==> src/rtl/dvs_ravens_pkg.sv <==
// Shared types and constants for the DVS camera front end.
package dvs_ravens_pkg;

    // Width of one address-event word from the camera.
    localparam int unsigned EVENT_BITS = 16;

    // AER receiver handshake states.
    typedef enum logic [1:0] {
        IDLE,
        PUSH,
        ACK
    } aer_rx_state_t;

endpackage

==> src/rtl/dvs_sync_ff.sv <==
// N-stage single-bit synchroniser, asynchronous active-high reset to 0.
module dvs_sync_ff #(
    parameter int unsigned STAGES = 2
) (
    input  logic clk,
    input  logic rst,
    input  logic d,
    output logic q
);

    logic [STAGES-1:0] sync_q;

    // Shift the asynchronous input through the flop chain.
    always_ff @(posedge clk or posedge rst) begin
        if (rst) begin
            sync_q <= '0;
        end else begin
            sync_q <= {sync_q[STAGES-2:0], d};
        end
    end

    assign q = sync_q[STAGES-1];

endmodule

==> src/rtl/dvs_aer_event_receiver.sv <==
// Terminates the camera's 4-phase AER handshake and pushes one word per event into the queue.
module dvs_aer_event_receiver
    import dvs_ravens_pkg::*;
#(
    parameter bit          DROP_ON_FULL  = 1'b0,
    parameter int unsigned SYNC_STAGES   = 2,
    parameter int unsigned DROP_CNT_BITS = 16
) (
    input  logic                     clk,
    input  logic                     rst,
    input  logic                     aer_req,
    input  logic [EVENT_BITS-1:0]    aer_data,
    output logic                     aer_ack,
    input  logic                     fifo_full,
    output logic                     fifo_wr_en,
    output logic [EVENT_BITS-1:0]    fifo_event_in,
    output logic [DROP_CNT_BITS-1:0] drop_count,
    output logic                     busy
);

    logic                     req_s;
    aer_rx_state_t            state_q, state_d;
    logic [EVENT_BITS-1:0]    event_q, event_d;
    logic [DROP_CNT_BITS-1:0] drop_q, drop_d;
    logic                     ack_q, ack_d;

    // aer_req is only ever observed through this synchroniser.
    dvs_sync_ff #(
        .STAGES (SYNC_STAGES)
    ) u_req_sync (
        .clk (clk),
        .rst (rst),
        .d   (aer_req),
        .q   (req_s)
    );

    // Next-state, event capture and drop counting.
    always_comb begin
        state_d = state_q;
        event_d = event_q;
        drop_d  = drop_q;
        unique case (state_q)
            IDLE: begin
                // aer_data is sampled only here; it is held stable by the camera until ack.
                if (req_s) begin
                    event_d = aer_data;
                    state_d = PUSH;
                end
            end
            PUSH: begin
                if (!fifo_full) begin
                    state_d = ACK;
                end else if (DROP_ON_FULL) begin
                    if (drop_q != '1) begin
                        drop_d = drop_q + 1'b1;
                    end
                    state_d = ACK;
                end
            end
            ACK: begin
                if (!req_s) begin
                    state_d = IDLE;
                end
            end
            default: state_d = IDLE;
        endcase
        // Registered ack: set on entry to ACK, cleared on the edge that leaves it.
        ack_d = (state_d == ACK);
    end

    // State, captured event, drop counter and ack registers.
    always_ff @(posedge clk or posedge rst) begin
        if (rst) begin
            state_q <= IDLE;
            event_q <= '0;
            drop_q  <= '0;
            ack_q   <= 1'b0;
        end else begin
            state_q <= state_d;
            event_q <= event_d;
            drop_q  <= drop_d;
            ack_q   <= ack_d;
        end
    end

    // PUSH lasts one cycle unless stalled by a full queue, so pushes never occur back to back.
    assign fifo_wr_en    = (state_q == PUSH) && !fifo_full;
    assign fifo_event_in = event_q;
    assign aer_ack       = ack_q;
    assign drop_count    = drop_q;
    assign busy          = (state_q != IDLE);

endmodule

==> config.mk <==
export PLATFORM = asap7
export DESIGN_NAME = dvs_aer_event_receiver
export DESIGN_NICKNAME = d
export VERILOG_FILES = /design/src/rtl/dvs_ravens_pkg.sv /design/src/rtl/dvs_sync_ff.sv /design/src/rtl/dvs_aer_event_receiver.sv
export SDC_FILE = /design/constraint.sdc
export NUM_CORES = 1
export LEC_CHECK = 0
export BUFFER_PORTS_ARGS = -buffer_cell BUFx4_ASAP7_75t_R
export CELL_PAD_IN_SITES_DETAIL_PLACEMENT = 0
export CELL_PAD_IN_SITES_GLOBAL_PLACEMENT = 1
export CORE_MARGIN = 1
export CORE_UTILIZATION = 28
export CORNER = BC
export CTS_BUF_LIST = BUFx8_ASAP7_75t_R BUFx16f_ASAP7_75t_R
export CTS_CLUSTER_SIZE = 16
export DETAILED_ROUTE_END_ITERATION = 10
export PLACE_DENSITY_LB_ADDON = 0.08
export SYNTH_ARGS = -nofsm -noshare
export SYNTH_HDL_FRONTEND = slang
export SYNTH_HIERARCHICAL = 1
export SYNTH_MINIMUM_KEEP_SIZE = 0
export SYNTH_SLANG_ARGS = --single-unit
==> constraint.sdc <==
# times in ps, capacitances in fF
create_clock -name clk -period 210 [get_ports clk]
set_input_delay 21 -clock clk [delete_from_list [all_inputs] [get_ports clk]]
set_output_delay 21 -clock clk [all_outputs]
set_load 0.5 [all_outputs]
==> reports/results.ini, run 1 <==
[status]
status = finished, final reports clean

[layout]
fill_cells = 287
syn2layout_area_growth_pct = 42.50
fin_nets = 183
drive_gt1_share_pct = 40.74
multi_input_area_um2 = 3.849
antenna_cells = 0
ff_latch_area_um2 = 7.582

[yosys]
avgSynthCellArea_um2 = 0.1365
synth_cell_type_count = 14
syn-instance-count = 104
ys_seq_elements = 20
synth_area_um2 = 14.20
yosys_warnings = 33
yosysSeqAreaShare_pct = 53.39

[timing]
finalHoldViolCount = 0
holdWs_ps = 0.6159
final_max_slew_viol_count = 0
min_period_over_period_pct = 82.32
worst_pin_slew_ps = 120.7
setup_violations = 0
relSlewSlack_pct = 62.29
min_period_ps = 172.9
clock.fmax_ghz = 5.785
tns_ps = 0
finalClockSkew_ps = 1.152
rsz0062_at_grt = no

[critical_path]
crit_family = flip-flops
slowest_stage = DFFASRHQNx1
cp.buffers_inverters = 0
cp-startpoint = aer_ack$_DFF_PP0_
crit_chain = NAND3x2, OA21x2
r2r-start = aer_ack$_DFF_PP0_
crit_required_ps = 230
crit_fanout = 32
cp-end-kind = flip-flop
path_class = flip-flop to flip-flop
worstPathArrival_ps = 193
critPathMaxStageDelay_ps = 60
startpoint_type = flip-flop

[power_and_ir_drop]
power.density_nw_per_um2 = 36930
p_leak_uw = 0.009643
vdd_ir_drop_max_mv = 5.111

[drt]
drcViolationCount = 0
dr.pass1.iters = 2
wl_um = 257
drt_iter0_drc = 17
num_vias = 934
avgRoutedWirePerCell_um = 1.201
antenna_left = 0
via_per_inst = 4.364

[clocking]
root_buffer = BUFx8
cts_resized = 0
cts_tree = done
clk_latency_ps = 34
cts_sinks = 20
cts_made_buffers = 3
clk_pin_slew_worst_paths_ps = 12
cts_buffer_depth = 2
htree_levels = 1

[floorplan]
fp-row-count = 26
ios = 55
die_w_um = 9.121
coreArea_um2 = 49.66
die_area_um2 = 83.19
initial_core_util_pct = 28.60
die_h_um = 9.121

[grt]
track_usage_pct = 4.120
grt_max_degree = 33
grt_first_pass_wirelength_um = 437
grt_remaining_overflow = 0
first_global_vias = 938

[place]
io_buffers = 38
place_congestion = 0.5067
hpwlAfterDp_um = 205.6

[worst_hold_path]
min_path_type = primary input to async pin

[flow_run]
maxCapViolCount = 0

-- per-layer routing --
metal | routed length [um] | track usage [%]
M5 | 25 | 2.953
M2 | 96 | 8.720
M6 | 0 | 0
M3 | 112 | 6.992
M4 | 23 | 1.868
M7 | 0 | 0
-- state kept, by name, indices dropped and copies added (netlist names) --
signal,flops
aer_ack,1
fifo_event_in,16
state_q,1
u_req_sync/sync_q,2
-- cells by family after synthesis --
group / count (synthesis) / synth area share (%)
buffers and inverters: 42 / 18.58
and+or+nand+nor: 21 / 14.37
DFF: 20 / 53.39
AOI/OAI and AO/OA: 18 / 12.73
other: 3 / 0.9240
-- metrics by stage --
| stage | instance area [um^2] | power [uW] | utilization (%) | setup slack [ps] | std cells |
|---|---|---|---|---|---|
| finish | 20.24 | 747.4 | 40.75 | 37.13 | 214 |
| global route | 20.24 | 779.8 | 40.75 | 35.08 | 214 |
| CTS | 20.24 | 756.5 | 40.75 | 39.88 | 214 |
| detailed placement | 19.49 | 638.0 | 39.25 | 46.64 | 208 |
| global placement | 19.49 | 636.1 | 39.25 | 47.67 | 208 |
| floorplan | 15.64 | 510.1 | - | 76.64 | 137 |
-- worst paths after layout --
check	end	slack (ps)	depth (start not counted)
min reg2reg	u_req_sync/sync_q[1]$_DFF_PP0_	35	1
max in group asynchronous	aer_ack$_DFF_PP0_	159	3
min	u_req_sync/sync_q[0]$_DFF_PP0_	0.6	3
max reg2reg	fifo_event_in[9]$_DFFE_PP0P_	37	2
max	fifo_event_in[9]$_DFFE_PP0P_	37	2
min in group clk	u_req_sync/sync_q[0]$_DFF_PP0_	2	2
-- cells in the final DEF (no fill, tap or decap) --
master / n
AND2x2: 2
AND3x1: 1
AO21x1: 2
BUFx2: 2
BUFx4: 38
BUFx8: 3
DFFASRHQNx1: 20
INVx1: 20
INVx3: 4
NAND2x1: 17
NAND3x2: 1
OA21x2: 16
TIEHIx1: 20
TIELOx1: 16
-- worst min-delay path: cells and delay by family --
family / cells / cell delay [ps]
buf+inv: 3 / 34
-- synth_stat cells, drive strengths merged --
library cell  instances  area share (%)
INV                  23             7.7
BUF                  19              11
NAND3                 1             2.1
AO21                  2             1.2
AND2                  2             1.2
TIELO                 1            0.31
OA21                 16              11
AND3                  1            0.62
NAND2                17              10
TIEHI                 2            0.62
DFFASRHQN            20              53
-- report_power, final --
group | switching, uW | total, uW | internal, uW
clock | 48.6 | 116 | 67.3
combinational | 114 | 333 | 219
sequential | 57.7 | 298 | 241
-- cell type report --
type                    instances  area share [%]
clock buffers                   3           2.594
clock inverters                 1          0.3602
inverters                      23           5.403
multi-input cells              39           19.02
flip-flops and latches         20           37.46
well taps                      52           7.493
tie cells                      36           7.781
repair buffers                 40           19.88
-- timing repair --
item,4_1_cts,5_1_grt
setup buffers,0,0
hold buffers,2,0
hold endpoints to repair,3,0
No activity file was read; power rests on OpenSTA's default activity.
==> inputs of run 2 (changes only) <==
ABC_AREA = 1   (was default)
clock period = 160 ps   (was 210 ps; I/O delays follow)
==> run 2 against run 1 <==
Non-clock buffer count rose by 27. Flip-flop and latch count stayed put. Count of clock-buffer cells in the layout unchanged. Area after synthesis grew 14%. Die area grew 11%. Via count rose by 26%. Clock power is 24% higher. Routed wire length up 21%. Sequential power increased by 12%. Critical path type is now flip-flop to output pin. Critical endpoint is now fifo_wr_en. Largest cell class unchanged.
==> reports/results.ini, run 2 <==
[layout]
largest_reg_flops = 16  ; unchanged
layout_common_cells = BUFx4, INVx1, OAI21x1  ; was BUFx4, INVx1, DFFASRHQNx1, TIEHIx1, NAND2x1
drive_gt1_share_pct = 37.07  ; was 40.74%
fin_util_pct = 43.73  ; was 40.75%
ff_latch_area_um2 = 7.582  ; unchanged
multi_input_area_um2 = 4.695  ; was 3.849 um^2
syn2layout_area_growth_pct = 48.39  ; was 42.50%
final_common_cell = BUFx4  ; unchanged
fill_cells = 304  ; was 287
fin_nets = 227  ; was 183
antenna_cells = 0  ; unchanged

[critical_path]
critPathMaxStageDelay_ps = 55  ; was 60 ps
path_class = flip-flop to output pin  ; was flip-flop to flip-flop
worstPathArrival_ps = 141  ; was 193 ps
worstReg2RegEnd = fifo_event_in[6]$_DFFE_PP0P_  ; was fifo_event_in[9]$_DFFE_PP0P_
slowest_stage = DFFASRHQNx1  ; unchanged
path_depth = 3  ; was 2
cp.buffers_inverters = 1  ; was 0
crit_chain = NAND2x1, NOR2x1, BUFx4f  ; was NAND3x2, OA21x2
crit_fanout = 4  ; was 32
critical_path.endpoint = fifo_wr_en  ; was fifo_event_in[9]$_DFFE_PP0P_
cp-startpoint = aer_ack$_DFF_PP0_  ; unchanged
cp-end-kind = output pin  ; was flip-flop
startpoint_type = flip-flop  ; unchanged
reg2reg_slack_ps = 9  ; was 37 ps
r2r_cells = 6  ; was 2
r2r-start = state_q[0]$_DFF_PP0_  ; was aer_ack$_DFF_PP0_
crit_family = flip-flops  ; unchanged
crit_required_ps = 144  ; was 230 ps

[clocking]
cts_buffer_depth = 2  ; unchanged
cts_sinks = 20  ; unchanged
cts_tree = done  ; unchanged
htree_levels = 1  ; unchanged
clk_pin_slew_worst_paths_ps = 11  ; was 12 ps
root_buffer = BUFx8  ; unchanged
clk_latency_ps = 34  ; about the same
cts_made_buffers = 3  ; unchanged

[yosys]
yosys_warnings = 33  ; unchanged
synth_area_um2 = 16.24  ; was 14.20 um^2
synth.top_cell.area_share_pct = 46.68  ; was 53.39%
synth_area_leaders = DFFASRHQNx1, OAI21x1, INVx1  ; was DFFASRHQNx1, OA21x2, NAND2x1
yosysSeqAreaShare_pct = 46.68  ; was 53.39%
synth_cell_type_count = 15  ; was 14
synthArstFlopShare_pct = 100.0  ; unchanged
ys_seq_elements = 20  ; unchanged
synthTopCellsByCount = INVx1, OAI21x1, DFFASRHQNx1  ; was DFFASRHQNx1, INVx1, NAND2x1
synthFlopType = DFFASRHQNx1  ; unchanged
synth_area_leader_cell = DFFASRHQNx1  ; unchanged
avgSynthCellArea_um2 = 0.1331  ; was 0.1365 um^2
syn-instance-count = 122  ; was 104
yosysMostFrequentCell = INVx1

[timing]
finalHoldViolCount = 0  ; unchanged
clock.fmax_ghz = 6.381
holdWs_ps = 4.457  ; was 0.6159 ps
relSlewSlack_pct = 64.40  ; was 62.29%
min_period_over_period_pct = 97.95
fin_ws_ps = 3.281  ; was 37.13 ps
setup_violations = 0  ; unchanged
min_period_ps = 156.7
worst_pin_slew_ps = 113.9  ; was 120.7 ps
final_max_slew_viol_count = 0  ; unchanged
finalClockSkew_ps = 1.228  ; was 1.152 ps
tns_ps = 0  ; unchanged

[status]
status = finished, final reports clean  ; unchanged

[place]
post-place-ws_ps = 21.66  ; was 46.64 ps
hpwlAfterDp_um = 232.9  ; was 205.6 um
io_buffers = 38  ; unchanged
place_congestion = 0.5144  ; was 0.5067

[power_and_ir_drop]
p_leak_uw = 0.01033  ; was 0.009643 uW
power.density_nw_per_um2 = 45190  ; was 36930 nW/um^2
vdd_ir_drop_max_mv = 8.415  ; was 5.111 mV

[grt]
use_m4_pct = 2.418  ; was 1.868%
grt_remaining_overflow = 0  ; unchanged
use_m3_pct = 8.494  ; was 6.992%
busiest_layer = M2  ; unchanged
grt_use_m2_pct = 9.611  ; was 8.720%
grt_first_pass_wirelength_um = 538  ; was 437 um
grt_max_degree = 19  ; was 33
track_usage_pct = 4.612  ; was 4.120%
first_global_vias = 1251  ; was 938

[floorplan]
initial_core_util_pct = 29.47  ; was 28.60%
die_h_um = 9.616  ; was 9.121 um
ios = 55  ; unchanged
die_w_um = 9.616  ; was 9.121 um
fp-row-count = 27  ; was 26
coreArea_um2 = 55.11  ; was 49.66 um^2
die_area_um2 = 92.47  ; was 83.19 um^2

[drt]
wl_um = 312  ; was 257 um
dr.pass1.iters = 2  ; unchanged
num_vias = 1176  ; was 934
antenna_left = 0  ; unchanged
drcViolationCount = 0  ; unchanged
drt_iter0_drc = 14  ; was 17
avgRoutedWirePerCell_um = 1.205  ; was 1.201 um
via_per_inst = 4.541  ; was 4.364

[worst_hold_path]
hold_depth = 3
min_path_type = primary input to flip-flop  ; was primary input to async pin

[flow_run]
maxCapViolCount = 0  ; unchanged

## run 2: what timing repair did
| action | CTS | global route |
|---|---|---|
| pin swaps | 2 | 2 |
| setup buffers | 4 | 3 |
| resized for setup | 1 | 1 |
| endpoints found under the hold margin | 20 | 0 |
| setup endpoints to repair | 2 | 1 |
| hold buffers | 21 | 0 |
## run 2: cell families (layout without fill, tap and decap cells)
kind of cell	Yosys count	after routing	synth area share, %
buf+inv	60	110	23.61
compound gates	34	34	24.60
flops	20	20	46.68
simple gates	5	5	4.309
other cells	3	36	0.8079
## run 2: tightest hold or removal path: stages
cell and delay, ps:
BUFx2 10, BUFx4 17, OAI22x1 6
## run 2: worst min path at each step
stage | start | endpoint | slack (ps)
detailed placement | rst | u_req_sync/sync_q[0]$_DFF_PP0_ | 20
global placement | rst | u_req_sync/sync_q[0]$_DFF_PP0_ | 20
finish | fifo_full | aer_ack$_DFF_PP0_ | 4
global route | fifo_full | aer_ack$_DFF_PP0_ | 5
CTS | fifo_full | aer_ack$_DFF_PP0_ | 4
floorplan | rst | u_req_sync/sync_q[0]$_DFF_PP0_ | 2
## run 2: final cells by class
class,count,share of cell area (%)
clock buffers,3,2.178
inverters,40,7.683
multi-input cells,39,19.48
flip-flops and latches,20,31.46
well taps,54,6.534
tie cells,36,6.534
repair buffers,67,26.13
## run 2: layer usage
layer	routed length, um	share of wire (%)
M5	24	7.7
M7	0	0
M6	0	0
M3	133	43
M2	118	38
M4	36	12
## run 2: metrics by stage
step | area (um^2) | power, uW | cells
2_1_floorplan | 17.69 | 715.9 | 155
3_3_place_gp | 21.30 | 873.4 | 228
3_5_place_dp | 21.30 | 876.2 | 228
4_1_cts | 23.82 | 1079 | 256
5_1_grt | 24.10 | 1138 | 259
6_report | 24.10 | 1089 | 259
## run 2: power breakdown
part	internal [uW]	leakage (uW)	switching, uW
clock network	85.3	0.000457	59.0
registers	303	0.00229	31.2
logic	314	0.00758	297
total	702	0.0103	387
==> inputs of run 3 (changes only) <==
BUFFER_PORTS_ARGS = default   (was -buffer_cell BUFx4_ASAP7_75t_R)
DONT_BUFFER_PORTS = 1   (was default)
==> run 3 against run 2 <==
Cell area is 13% lower. Clock skew is 0.66 ps higher. Sequential share of layout area is 4.5 points higher. Clock power hardly changed. Non-clock buffer count is 23 lower. Critical path depth is 1 lower. Flip-flop and latch count stayed put. Critical endpoint is now busy. Largest cell class unchanged.
==> reports/results.ini, run 3 (synthesized netlist as in run 2, its figures left out) <==
[drt]
wl_m4_um = 46  ; was 36 um
via_per_inst = 4.547  ; was 4.541
wl_m2_um = 100  ; was 118 um
wl_m3_um = 137  ; was 133 um
drcViolationCount = 0  ; unchanged
antenna_left = 0  ; unchanged
avgRoutedWirePerCell_um = 1.318  ; was 1.205 um
dr.pass1.iters = 2  ; unchanged
drt_iter0_drc = 1  ; was 14
wl_um = 311  ; was 312 um
num_vias = 1073  ; was 1176

[layout]
fill_cells = 317  ; was 304
antenna_cells = 0  ; unchanged
syn2layout_area_growth_pct = 29.71  ; was 48.39%
final_common_cell = BUFx2  ; was BUFx4
layout_common_cells = BUFx2, INVx1, OAI21x1  ; was BUFx4, INVx1, OAI21x1
largest_reg_flops = 16  ; unchanged
fin_nets = 204  ; was 227
drive_gt1_share_pct = 29.67  ; was 37.07%

[critical_path]
worstReg2RegEnd = fifo_event_in[4]$_DFFE_PP0P_  ; was fifo_event_in[6]$_DFFE_PP0P_
worstPathArrival_ps = 138  ; was 141 ps
r2r_cells = 4  ; was 6
crit_fanout = 9  ; was 4
reg2reg_slack_ps = 22  ; was 9 ps
path_class = flip-flop to output pin  ; unchanged
cp-end-kind = output pin  ; unchanged
startpoint_type = flip-flop  ; unchanged
crit_required_ps = 144  ; about the same
r2r-start = aer_ack$_DFF_PP0_  ; was state_q[0]$_DFF_PP0_

[power_and_ir_drop]
clkPwrFrac_pct = 16.4  ; was 13.2%
p_leak_uw = 0.007755  ; was 0.01033 uW
vdd_ir_drop_max_mv = 5.992  ; was 8.415 mV
power.density_nw_per_um2 = 41840  ; was 45190 nW/um^2
p_int_uw = 524.7  ; was 701.8 uW
p_switching_uw = 356.7  ; was 387.4 uW
p_comb_share_pct = 44.3  ; was 56.1%
p_total_uw = 881.5  ; was 1089 uW
power.share.sequential_pct = 39.3  ; was 30.7%
p_sw_share_pct = 40.47  ; was 35.57%

[worst_hold_path]
min_path_type = primary input to flip-flop  ; unchanged
hold_depth = 4  ; was 3
holdPathEnd = fifo_event_in[3]$_DFFE_PP0P_  ; was aer_ack$_DFF_PP0_
min_from = aer_data[3]  ; was fifo_full

[timing]
rsz0062_at_grt = no
worst_pin_slew_ps = 115.0  ; was 113.9 ps
min_period_ps = 154.5  ; was 156.7 ps
finalClockSkew_ps = 1.891  ; was 1.228 ps
min_period_over_period_pct = 96.56  ; was 97.95%
tns_ps = 0  ; unchanged
setup_violations = 0  ; unchanged
clock.fmax_ghz = 6.473  ; was 6.381 GHz
final_max_slew_viol_count = 0  ; unchanged
finalHoldViolCount = 0  ; unchanged
relSlewSlack_pct = 64.06  ; was 64.40%

[clocking]
htree_levels = 1  ; unchanged
cts_sinks = 20  ; unchanged
clk_pin_slew_worst_paths_ps = 12  ; was 11 ps
cts_buffer_depth = 2  ; unchanged
clk_latency_ps = 34  ; about the same
cts_tree = done  ; unchanged
root_buffer = BUFx8  ; unchanged
cts_made_buffers = 3  ; unchanged

[grt]
grt_first_pass_wirelength_um = 485  ; was 538 um
grt_max_degree = 19  ; unchanged
grt_remaining_overflow = 0  ; unchanged
track_usage_pct = 4.371  ; was 4.612%
first_global_vias = 1111  ; was 1251

[place]
io_buffers = 0  ; was 38
place_congestion = 0.5095  ; was 0.5144
hpwlAfterDp_um = 230.8  ; was 232.9 um

[status]
status = finished, final reports clean  ; unchanged

[floorplan]
die_area_um2 = 92.47  ; unchanged
die_w_um = 9.616  ; unchanged
coreArea_um2 = 55.11  ; unchanged
ios = 55  ; unchanged
die_h_um = 9.616  ; unchanged
fp-row-count = 27  ; unchanged
initial_core_util_pct = 29.47  ; unchanged

[flow_run]
maxCapViolCount = 0  ; unchanged

-- run 3: power by group through the flow --
stage	logic [uW]	registers, uW	clock network (uW)
3_3_place_gp	361	350	0
6_report	391	346	145
2_1_floorplan	377	339	0
3_5_place_dp	365	350	0
5_1_grt	421	350	152
4_1_cts	392	346	149
-- run 3: repair_timing --
action                                  CTS  global route
hold endpoints to repair                 22             0
endpoints found under the setup margin    0             1
setup buffers                             0             1
hold buffers                             41             0
gates resized for setup                   0             1
-- run 3: cell type report --
| type | instances | area [um^2] | share of cell area [%] |
|---|---|---|---|
| sequential | 20 | 7.582 | 35.99 |
| inverter | 40 | 1.866 | 8.858 |
| multi-input combinational | 39 | 4.695 | 22.28 |
| tie | 36 | 1.575 | 7.474 |
| tap | 54 | 1.575 | 7.474 |
| clock buffer | 3 | 0.5249 | 2.491 |
| timing repair buffer | 44 | 3.251 | 15.43 |
-- run 3: worst max-delay path by stage --
| stage | start | end | slack, ps | cells after the start |
|---|---|---|---|---|
| finish | aer_ack$_DFF_PP0_ | busy | 6 | 2 |
| detailed placement | aer_ack$_DFF_PP0_ | fifo_event_in[4]$_DFFE_PP0P_ | 24 | 4 |
| floorplan | state_q[0]$_DFF_PP0_ | fifo_event_in[10]$_DFFE_PP0P_ | 26 | 4 |
| CTS | state_q[0]$_DFF_PP0_ | fifo_wr_en | 2 | 3 |
| global placement | aer_ack$_DFF_PP0_ | fifo_event_in[13]$_DFFE_PP0P_ | 26 | 4 |
| global route | aer_ack$_DFF_PP0_ | busy | 1 | 2 |
-- run 3: stage by stage --
stage,cell area [um^2],std cells,utilization [%],hold slack [ps],setup WS [ps]
global placement,17.45,191,31.67,1.962,25.83
finish,21.07,236,38.23,2.153,5.506
detailed placement,17.45,191,31.67,1.987,24.32
CTS,20.97,235,38.04,2.367,1.746
floorplan,17.69,155,-,1.675,25.61
global route,21.07,236,38.23,2.351,1.070
-- run 3: critical path, cell delays in order, from the launching register on --
cell and delay [ps]:
DFFASRHQNx1 62, NAND2x2 18, BUFx3 24
-- run 3: metal layers --
metal	vias up	track usage [%]	part of all wire [%]
M1	422	-	-
M4	30	3.057	15
M5	0	2.430	8.4
M2	555	7.874	32
M3	66	8.284	44
M7	-	0	0
M6	0	0	0
